File: src/rtl/key_event_queue_pkg.sv
// Shared types and constants for the key event queue: event record, FSM
// state encoding and the keycodes the rest of the design refers to.
package key_evt_pkg;

    // One queued key edge: press=1 for a key going down, 0 for it coming up.
    typedef struct packed {
        logic       press;
        logic [7:0] code;
    } key_evt_t;

    localparam int KEY_EVT_W = $bits(key_evt_t);

    typedef enum logic [1:0] {
        S_IDLE  = 2'd0,
        S_REL   = 2'd1,
        S_PRESS = 2'd2
    } kq_state_t;

    localparam logic [7:0] KEY_NONE  = 8'h00;
    localparam logic [7:0] KEY_ENTER = 8'h28;

    // Build an event record from its fields.
    function automatic key_evt_t make_evt(input logic press, input logic [7:0] code);
        key_evt_t evt;
        evt.press = press;
        evt.code  = code;
        return evt;
    endfunction

endpackage

File: src/rtl/key_evt_fifo.sv
// First-word-fall-through event FIFO. The head is visible combinationally
// while the FIFO is non-empty; a push into a full FIFO is accepted only when
// the head is popped in the same cycle, otherwise it is dropped and the
// sticky overflow flag is raised.
module key_evt_fifo
    import key_evt_pkg::*;
#(
    parameter int DEPTH = 8
) (
    input  logic                         clk_i,
    input  logic                         rst_ni,
    input  logic                         push_i,
    input  logic [KEY_EVT_W-1:0]         push_data_i,
    input  logic                         pop_i,
    output logic                         valid_o,
    output logic [KEY_EVT_W-1:0]         head_o,
    output logic                         full_o,
    output logic [$clog2(DEPTH+1)-1:0]   fill_level_o,
    output logic                         overflow_o
);

    localparam int AW = $clog2(DEPTH);
    localparam int LW = $clog2(DEPTH + 1);
    localparam logic [LW-1:0] FULL_CNT = LW'(DEPTH);

    // Small enough to live in distributed RAM, which gives the asynchronous
    // read needed for fall-through behaviour.
    logic [KEY_EVT_W-1:0] mem_q [DEPTH];

    logic [AW-1:0] wr_ptr_q, wr_ptr_d;
    logic [AW-1:0] rd_ptr_q, rd_ptr_d;
    logic [LW-1:0] count_q, count_d;
    logic          overflow_q, overflow_d;

    logic empty;
    logic full;
    logic pop_ok;
    logic push_ok;

    assign empty   = (count_q == '0);
    assign full    = (count_q == FULL_CNT);
    assign pop_ok  = pop_i && !empty;
    // A full FIFO still has room when its head leaves in the same cycle.
    assign push_ok = push_i && (!full || pop_ok);

    // Next-state for pointers, occupancy and the sticky drop flag.
    always_comb begin
        wr_ptr_d   = wr_ptr_q;
        rd_ptr_d   = rd_ptr_q;
        count_d    = count_q;
        overflow_d = overflow_q;
        if (push_ok) begin
            wr_ptr_d = wr_ptr_q + 1'b1;
        end
        if (pop_ok) begin
            rd_ptr_d = rd_ptr_q + 1'b1;
        end
        if (push_ok && !pop_ok) begin
            count_d = count_q + 1'b1;
        end else if (pop_ok && !push_ok) begin
            count_d = count_q - 1'b1;
        end
        if (push_i && !push_ok) begin
            overflow_d = 1'b1;
        end
    end

    // Control state registers; reset empties the FIFO and clears overflow.
    always_ff @(posedge clk_i or negedge rst_ni) begin
        if (!rst_ni) begin
            wr_ptr_q   <= '0;
            rd_ptr_q   <= '0;
            count_q    <= '0;
            overflow_q <= 1'b0;
        end else begin
            wr_ptr_q   <= wr_ptr_d;
            rd_ptr_q   <= rd_ptr_d;
            count_q    <= count_d;
            overflow_q <= overflow_d;
        end
    end

    // Storage write; contents need no reset because empty masks the head.
    always_ff @(posedge clk_i) begin
        if (push_ok) begin
            mem_q[wr_ptr_q] <= push_data_i;
        end
    end

    assign valid_o      = !empty;
    assign head_o       = empty ? '0 : mem_q[rd_ptr_q];
    assign full_o       = full;
    assign fill_level_o = count_q;
    assign overflow_o   = overflow_q;

endmodule

File: src/rtl/key_event_queue.sv
// Turns the raw keycode bus into debounced press/release events. A keycode
// is accepted once it has been sampled STABLE_CYCLES times in a row; each
// accepted change emits a release of the old key and/or a press of the new
// one into an event FIFO read over a valid/ready handshake.
module key_event_queue
    import key_evt_pkg::*;
#(
    parameter int STABLE_CYCLES = 4,
    parameter int DEPTH         = 8
) (
    input  logic                         Clk,
    input  logic                         Reset_n,
    input  logic [7:0]                   keycode,
    output logic                         ev_valid,
    input  logic                         ev_ready,
    output logic                         ev_press,
    output logic [7:0]                   ev_code,
    output logic                         key_held,
    output logic [7:0]                   held_code,
    output logic                         overflow,
    output logic [$clog2(DEPTH+1)-1:0]   fill_level
);

    localparam int CNT_W = (STABLE_CYCLES > 1) ? $clog2(STABLE_CYCLES) : 1;
    localparam logic [CNT_W-1:0] CNT_MAX = CNT_W'(STABLE_CYCLES - 1);

    logic [7:0]       cand_q, cand_d;
    logic [CNT_W-1:0] stab_cnt_q, stab_cnt_d;
    logic [7:0]       held_code_q;
    logic             key_held_q;
    logic [7:0]       rel_code_q;
    logic [7:0]       prs_code_q;
    kq_state_t        state_q;

    logic                 accept;
    logic                 push;
    key_evt_t             push_evt;
    logic [KEY_EVT_W-1:0] head_w;
    key_evt_t             head_evt;
    logic                 fifo_valid;
    logic                 fifo_full;

    // Stability counter: restart on any change, otherwise count up and hold
    // at the top so an accept deferred by a busy FSM is never lost.
    always_comb begin
        cand_d     = cand_q;
        stab_cnt_d = stab_cnt_q;
        if (keycode != cand_q) begin
            cand_d     = keycode;
            stab_cnt_d = '0;
        end else if (stab_cnt_q != CNT_MAX) begin
            stab_cnt_d = stab_cnt_q + 1'b1;
        end
    end

    // Accept on the edge whose sample completes the run of equal samples, so
    // a change seen first at edge k is accepted at edge k+STABLE_CYCLES-1.
    // keycode equals cand_d here, i.e. the candidate being accepted.
    assign accept = (stab_cnt_d == CNT_MAX) && (keycode != held_code_q) &&
                    (state_q == S_IDLE);

    // Filter registers.
    always_ff @(posedge Clk or negedge Reset_n) begin
        if (!Reset_n) begin
            cand_q     <= KEY_NONE;
            stab_cnt_q <= '0;
        end else begin
            cand_q     <= cand_d;
            stab_cnt_q <= stab_cnt_d;
        end
    end

    // Event sequencer: latch the old/new keycodes on accept, then emit the
    // release and/or press on the following cycles, one push per cycle.
    always_ff @(posedge Clk or negedge Reset_n) begin
        if (!Reset_n) begin
            state_q     <= S_IDLE;
            held_code_q <= KEY_NONE;
            key_held_q  <= 1'b0;
            rel_code_q  <= KEY_NONE;
            prs_code_q  <= KEY_NONE;
        end else begin
            case (state_q)
                S_IDLE: begin
                    if (accept) begin
                        held_code_q <= keycode;
                        key_held_q  <= (keycode != KEY_NONE);
                        rel_code_q  <= held_code_q;
                        prs_code_q  <= keycode;
                        // Nothing to release when no key was held before.
                        state_q     <= (held_code_q == KEY_NONE) ? S_PRESS : S_REL;
                    end
                end
                S_REL: begin
                    state_q <= (prs_code_q != KEY_NONE) ? S_PRESS : S_IDLE;
                end
                S_PRESS: begin
                    state_q <= S_IDLE;
                end
                default: begin
                    state_q <= S_IDLE;
                end
            endcase
        end
    end

    // Push is decoded straight from the state register, so it is glitch-free.
    assign push = (state_q == S_REL) || (state_q == S_PRESS);

    // Select the event for the current emitting state.
    always_comb begin
        if (state_q == S_REL) begin
            push_evt = make_evt(1'b0, rel_code_q);
        end else begin
            push_evt = make_evt(1'b1, prs_code_q);
        end
    end

    key_evt_fifo #(
        .DEPTH (DEPTH)
    ) u_fifo (
        .clk_i        (Clk),
        .rst_ni       (Reset_n),
        .push_i       (push),
        .push_data_i  (push_evt),
        .pop_i        (ev_ready),
        .valid_o      (fifo_valid),
        .head_o       (head_w),
        .full_o       (fifo_full),
        .fill_level_o (fill_level),
        .overflow_o   (overflow)
    );

    assign head_evt  = key_evt_t'(head_w);
    assign ev_valid  = fifo_valid;
    assign ev_press  = head_evt.press;
    assign ev_code   = head_evt.code;
    assign key_held  = key_held_q;
    assign held_code = held_code_q;

    // Full is only needed inside the FIFO; it is kept on the port list for
    // reuse of the FIFO elsewhere.
    logic unused_full;
    assign unused_full = fifo_full;

endmodule

File: config.mk
export PLATFORM = ihp-sg13g2
export DESIGN_NAME = key_event_queue
export DESIGN_NICKNAME = d
export VERILOG_FILES = /design/src/rtl/key_event_queue_pkg.sv /design/src/rtl/key_evt_fifo.sv /design/src/rtl/key_event_queue.sv
export SDC_FILE = /design/constraint.sdc
export NUM_CORES = 1
export LEC_CHECK = 0
export ABC_AREA = 1
export BUFFER_PORTS_ARGS = -buffer_cell sg13g2_buf_2
export CORE_AREA = 20 20 169 172
export DETAILED_ROUTE_END_ITERATION = 12
export DIE_AREA = 0 0 189 192
export PLACE_DENSITY = 0.66
export SLEW_MARGIN = 20
export SYNTH_ARGS = -nofsm -noshare
export SYNTH_HDL_FRONTEND = slang
export SYNTH_SLANG_ARGS = --single-unit
File: constraint.sdc
create_clock -name Clk -period 1.4 [get_ports Clk]
set_input_delay 0.07 -clock Clk [delete_from_list [all_inputs] [get_ports Clk]]
set_output_delay 0.07 -clock Clk [all_outputs]
set_load 0.005 [all_outputs]
**Yosys cells after proc, flatten, opt, wreduce, memory -nomap -nowiden**

Memory sizes are Yosys's and may differ from the RTL's.
Cells that the tools add are included.

- Add/subtract/negate cells: 5
- Multiplexer cells: 12
- Eq/ne operators: 8
- Reductions and logical operators: 20

Operators with widths:

| operator | count |
|---|---|
| 2-to-1 mux 9 bit | 2 |
| inequality test 8 bit | 2 |
| nonzero test 8 bit | 2 |
| 2-to-1 mux 2 bit | 5 |
| logical NOT 8 bit | 1 |
| 2-to-1 mux 4 bit | 2 |
| logical AND 1 bit | 7 |
| adder 3 x 1 -> 3 bit, second input constant | 2 |
| adder 4 x 1 -> 4 bit, second input constant | 1 |
| equality test 2 bit, second input constant | 2 |
| equality test 4 bit, second input constant | 1 |
| logical NOT 1 bit | 4 |
| logical NOT 4 bit | 1 |
| inequality test 2 bit, second input constant | 2 |
| case mux 2 bit (2 select lines) | 1 |
| subtractor 4 x 1 -> 4 bit, second input constant | 1 |
| adder 2 x 1 -> 2 bit, second input constant | 1 |
| equality test 2 x 1 -> 1 bit, second input constant | 1 |
| logical NOT 2 bit | 1 |
| logical OR 1 bit | 2 |
| 2-to-1 mux 1 bit | 2 |
| AND reduction 2 bit | 1 |
| nonzero test 2 bit | 1 |

- Register bits after elaboration: 40
- Memories kept: 1
- Word-level logic and storage cells: 56
- Output and inout bits: 24
- Bits of input ports: 11
- RAM bits: 72

Memories:

| memory | words | width | rd ports | clocked after Yosys merged registers in | wr ports | RTL line | RTL |
|---|---|---|---|---|---|---|---|
| u_fifo.mem_q | 8 | 9 | 1 | 0 | 1 | key_evt_fifo.sv:28 | `logic [KEY_EVT_W-1:0] mem_q [DEPTH];` |

**Depth between registers and ports, before layout**

- Depth after elaboration: 9
- Mapped depth: 12
- Gate-level depth less buffers: 12

**Cells and area by module**

Synthesis repeated with hierarchy kept, for this count alone.

- Cell total of the unflattened synthesis: 607
- Area total of the unflattened synthesis: 9,911.5 um^2

By module, submodules not included:

| module | area each (um^2) | instances | sequential area each (um^2) | cells an instance |
|---|---|---|---|---|
| key_evt_fifo | 7,162.7 | 1 | 4,066.1 | 436 |
| key_event_queue | 2,748.8 | 1 | 1,420.7 | 171 |

**Worst setup path before layout**

Ideal clock, no wire load.

- Path type: reg2reg
- From: register state_q[1]
- To: memory u_fifo.mem_q[2][0] (netlist name)
- Arrival time: 1.027 ns
- Cell stages (with the launch flop): 9
- Setup slack: 0.250 ns
- Library setup time: 0.122 ns
- Period minus slack after synthesis: 1.150 ns
- Required time: 1.278 ns
- Path buffers: 1
- Cells stage by stage: dfrbpq_1 -> xor2_1 -> nor2b_2 -> inv_1 -> nor2_2 -> inv_2 -> nor3_2 -> buf_8 -> mux2_1

- Cells in the longest elaborated chain, start to end: 5
- Elaborated cells between the ends (all ways): 7
- Classes of those cells: 2 x eq/ne; 3 x mux; 2 x reduce/logical

Ends and longest elaborated chain:

| what | RTL line | RTL |
|---|---|---|
| start: declaration | key_event_queue.sv:33 | `kq_state_t state_q;` |
| start signal: assignment | key_event_queue.sv:91 | `state_q <= (held_code_q == KEY_NONE) ? S_PRESS : S_REL;` |
| start signal: assignment | key_event_queue.sv:95 | `state_q <= (prs_code_q != KEY_NONE) ? S_PRESS : S_IDLE;` |
| equality test 2 x 1 -> 1 bit / equality test 2 bit (equally long branches) | key_event_queue.sv:108, key_event_queue.sv:112 |  |
| logical OR 1 bit | key_event_queue.sv:108 | `assign push = (state_q == S_REL) \|\| (state_q == S_PRESS);` |
| logical AND 1 bit | key_evt_fifo.sv:44 | `assign push_ok = push_i && (!full \|\| pop_ok);` |
| 2-to-1 mux 1 bit | key_evt_fifo.sv:85 | `if (push_ok) begin` |
| 2-to-1 mux 1 bit (not written as such) | key_evt_fifo.sv:86 | `mem_q[wr_ptr_q] <= push_data_i;` |
| end: declaration | key_evt_fifo.sv:28 |  |

Several ways; a longest one is shown, not always the timed one.

**Worst setup path in the final report**

- From: input keycode[5]
- To: register prs_code_q[3]

- Cells in the longest elaborated chain, start to end: 6
- Elaborated cells between the ends (all ways): 7
- Classes of those cells: 3 x eq/ne; 1 x mux; 3 x reduce/logical

Ends and longest elaborated chain:

| what | RTL line | RTL |
|---|---|---|
| start: declaration | key_event_queue.sv:13 | `input logic [7:0] keycode,` |
| inequality test 8 bit | key_event_queue.sv:48 | `if (keycode != cand_q) begin` |
| 2-to-1 mux 2 bit | key_event_queue.sv:48 |  |
| via stab_cnt_d[1] | key_event_queue.sv:28 | `logic [CNT_W-1:0] stab_cnt_q, stab_cnt_d;` |
| equality test 2 bit | key_event_queue.sv:59 | `assign accept = (stab_cnt_d == CNT_MAX) && (keycode != held_code_q) &&` |
| logical AND 1 bit (2 in a row) | key_event_queue.sv:59 |  |
| AND reduction 2 bit (no line) | - |  |
| end signal: assignment | key_event_queue.sv:89 | `prs_code_q <= keycode;` |
| end: declaration | key_event_queue.sv:32 | `logic [7:0] prs_code_q;` |

The timed path passes the listed nets, and every way through them passes these cells.
A chain may end at the register's enable or synchronous reset.

==> results.txt <==
#FFs+latches synth: 112
max incr delay on CP: 0.36 ns
Critical Path Slowest Stage Cell: dlygate4sd3_1
Max clock buf depth: 2
Synth area leader: dfrbpq_1
CTS Root Cell: buf_8
gr usage total: 0.0639
post-synthesis sequential area ratio: 0.558
Yosys cell types: 30
Clock transition at path regs: 0.03 ns
Worst Tran Pin Value: 0.564 ns
clk_skew: 0.00355 ns
Syn Inst Count: 536
Place WS: 0.105 ns
initial antenna violation count: 0
CP Buf/Inv Count: 3
Metal2 wire length: 8840 µm
DR vias: 3915
FF-to-FF End: u_fifo.mem_q[2][7]
critical path arrival: 1.50 ns
Initial Util: 0.448
PnR worst setup slack: 0.0841 ns
r2r setup slk: 0.09 ns
DIE HEIGHT: 192 µm
reg2reg start: state_q[1]
port buffer count: 34
status: finished with violations
crit path cell chain: dlygate4sd3_1 -> buf_2 -> xnor2_1 -> nand2_1 -> nor3_1 -> nand2_2 -> a21oi_2 -> nand3_1 -> buf_1 -> nor2_1 -> a21oi_1
Setup Buffers After CTS: 0
global-route wire length before repair: 26300 µm
Hold Startpoint: keycode[4]
CTS H-tree lvls: 4
Final Hold Viols: 0
Top Layer Used: Metal4
clock tree sinks: 112
Metal3 Wirelength: 7380 µm
drt drc: 0
FMAX: 760 MHz
# nets final: 688
Leak: 717 nW
total negative slack: 0 ns
share of cells above drive strength 1: 0.145
FILL cells: 1209
Starting DRT DRC Count: 157
Worst-Skew Late Latency: 0.30 ns
# diodes: 0
I/O pin total: 35
unrepaired setup endpoints after global routing: true
Setup CP Type: in -> reg
Worst Path Required: 1.58 ns
min-delay worst type: in -> reg
drt wl/cell: 24.3 µm
DR pass1 iterations: 4
crit-path leading delay family: buffers and inverters
startpoint types: input port
die width: 189 µm
CTS tree: done
CTS buffer count: 17
dominant cells by area after synthesis: dfrbpq_1 56%, mux2_1 8.9%, o21ai_1 5.3%
WL Metal4: 192 µm
syn_area_per_cell: 18.3 µm²
Tap Cells: 0
crit path time final: 1.32 ns
max-cap viol count: 0
pwr dens: 731 mW/mm²
GRT Residual Overflow: 0
Layout area overhead: 17.6%
fin. max-slew vios: 0
Worst Hold Depth: 2
Max-slew headroom: 0.775
Final setup viols: 0
Max IR drop VDD: 8.39 mV
final period utilization: 0.940
GP Congestion: 0.497
Row Count: 39
failing checks: max-fanout violations
R2R depth: 8
yosys warns: 1
DIE AREA: 0.0363 mm²
hpwl dp: 12500 µm
WHS Endpoint: cand_q[4]
Post-Syn Area: 0.00983 mm²
CP Capture Type: flop
max-fanout violation count: 1
Synth top area share: 0.558
Final ANT Viol Nets: 0
CP max FO: 8
vias in the first global route: 4124
Routed WL: 16400 µm
largest net degree at the start of global routing: 17
core box area: 0.0219 mm²
via/cell ratio: 5.80
[timing repair]
action | in CTS | in global routing
endpoints found under the setup margin | 7 | 32
gates resized for setup | 5 | 19
endpoints found under the hold margin | 19 | 0
gates cloned | 0 | 0
hold buffers | 10 | 0
[cell usage in the layout (no fill, tap or decap), types with 5 or more instances in the layout]
cell type,n
o21ai_1,57
a22oi_1,14
mux2_1,48
dfrbpq_1,109
nor2_2,6
buf_2,46
a21oi_1,37
nor2_1,23
nand2_1,56
buf_1,34
dlygate4sd3_1,10
inv_1,41
nand3_1,29
xnor2_1,11
nand2_2,7
buf_16,16
tiehi,72
buf_8,5
and3_1,9
xor2_1,11
[logic make-up (layout without fill, tap and decap cells)]
kind of cell,Yosys count,count (layout),synth area share
other cells,1,72,0.000739
xor+xnor,22,22,0.0325
buf+inv,89,157,0.0787
mux,48,48,0.0886
flops,112,112,0.558
compound gates,113,113,0.107
simple gates,151,151,0.134
[layer usage]
| metal | track usage | up-vias |
|---|---|---|
| Metal1 | - | 2083 |
| Metal2 | 0.158 | 1783 |
| Metal3 | 0.104 | 49 |
| Metal4 | 0 | 0 |
| Metal5 | 0 | - |
[cell usage after synthesis]
| library cell | n |
|---|---|
| a21o_1 | 1 |
| a21oi_1 | 41 |
| a22oi_1 | 14 |
| and2_1 | 1 |
| and3_1 | 9 |
| buf_1 | 25 |
| buf_2 | 6 |
| buf_4 | 5 |
| buf_8 | 9 |
| dfrbpq_1 | 112 |
| dlygate4sd2_1 | 1 |
| inv_1 | 41 |
| inv_2 | 2 |
| mux2_1 | 48 |
| nand2_1 | 56 |
| nand2_2 | 7 |
| nand2b_1 | 4 |
| nand3_1 | 29 |
| nand4_1 | 1 |
| nor2_1 | 24 |
| nor2_2 | 5 |
| nor2b_1 | 3 |
| nor2b_2 | 2 |
| nor3_1 | 4 |
| nor3_2 | 3 |
| nor4_1 | 3 |
| o21ai_1 | 57 |
| tiehi | 1 |
| xnor2_1 | 11 |
| xor2_1 | 11 |
[state kept, by name, summed over array words and instances (netlist names)]
signal and flops:
u_fifo.mem_q 72, cand_q 8, prs_code_q 8, rel_code_q 8
u_fifo.fill_level_o 4, u_fifo.rd_ptr_q 3, u_fifo.wr_ptr_q 3, stab_cnt_q 2
state_q 2, key_held 1, u_fifo.overflow_o 1
[per-stage QoR]
| step | utilization | cell area [µm²] | hold WS [ns] | power (mW) | std cells |
|---|---|---|---|---|---|
| floorplan | - | 10300 | 0.153 | 5.26 | 607 |
| global placement | 0.481 | 10600 | 0.199 | 5.81 | 648 |
| detailed placement | 0.481 | 10600 | 0.198 | 5.82 | 648 |
| CTS | 0.524 | 11500 | 0.246 | 8.45 | 675 |
| global route | 0.527 | 11600 | 0.255 | 8.79 | 675 |
| finish | 0.527 | 11600 | 0.273 | 8.45 | 675 |
[power breakdown]
group	switching (mW)	internal, mW
logic	0.796	0.609
clock network	0.870	1.71
registers	0.102	4.36
[worst max path at each step]
stage | to | slack (ns) | cells after the start | startpoint
2_1_floorplan | u_fifo.mem_q[2][0] | 0.25 | 8 | state_q[1]
3_3_place_gp | prs_code_q[7] | 0.13 | 10 | keycode[5]
3_5_place_dp | u_fifo.mem_q[2][7] | 0.11 | 8 | state_q[1]
4_1_cts | ev_press | 0.007 | 6 | u_fifo.fill_level_o[0]
5_1_grt | ev_code[0] | -0.02 | 7 | u_fifo.rd_ptr_q[0]
6_report | prs_code_q[3] | 0.08 | 11 | keycode[5]
[area by class of cell]
class                      count  area (µm²)  share of cell area
tie                           72         523              0.0452
sequential                   112        5490               0.475
multi-input combinational    334        3590               0.311
timing repair buffer          97         965              0.0835
inverter                      43         238              0.0206
clock buffer                  17         749              0.0648
Power figures use the tool's default switching activity.
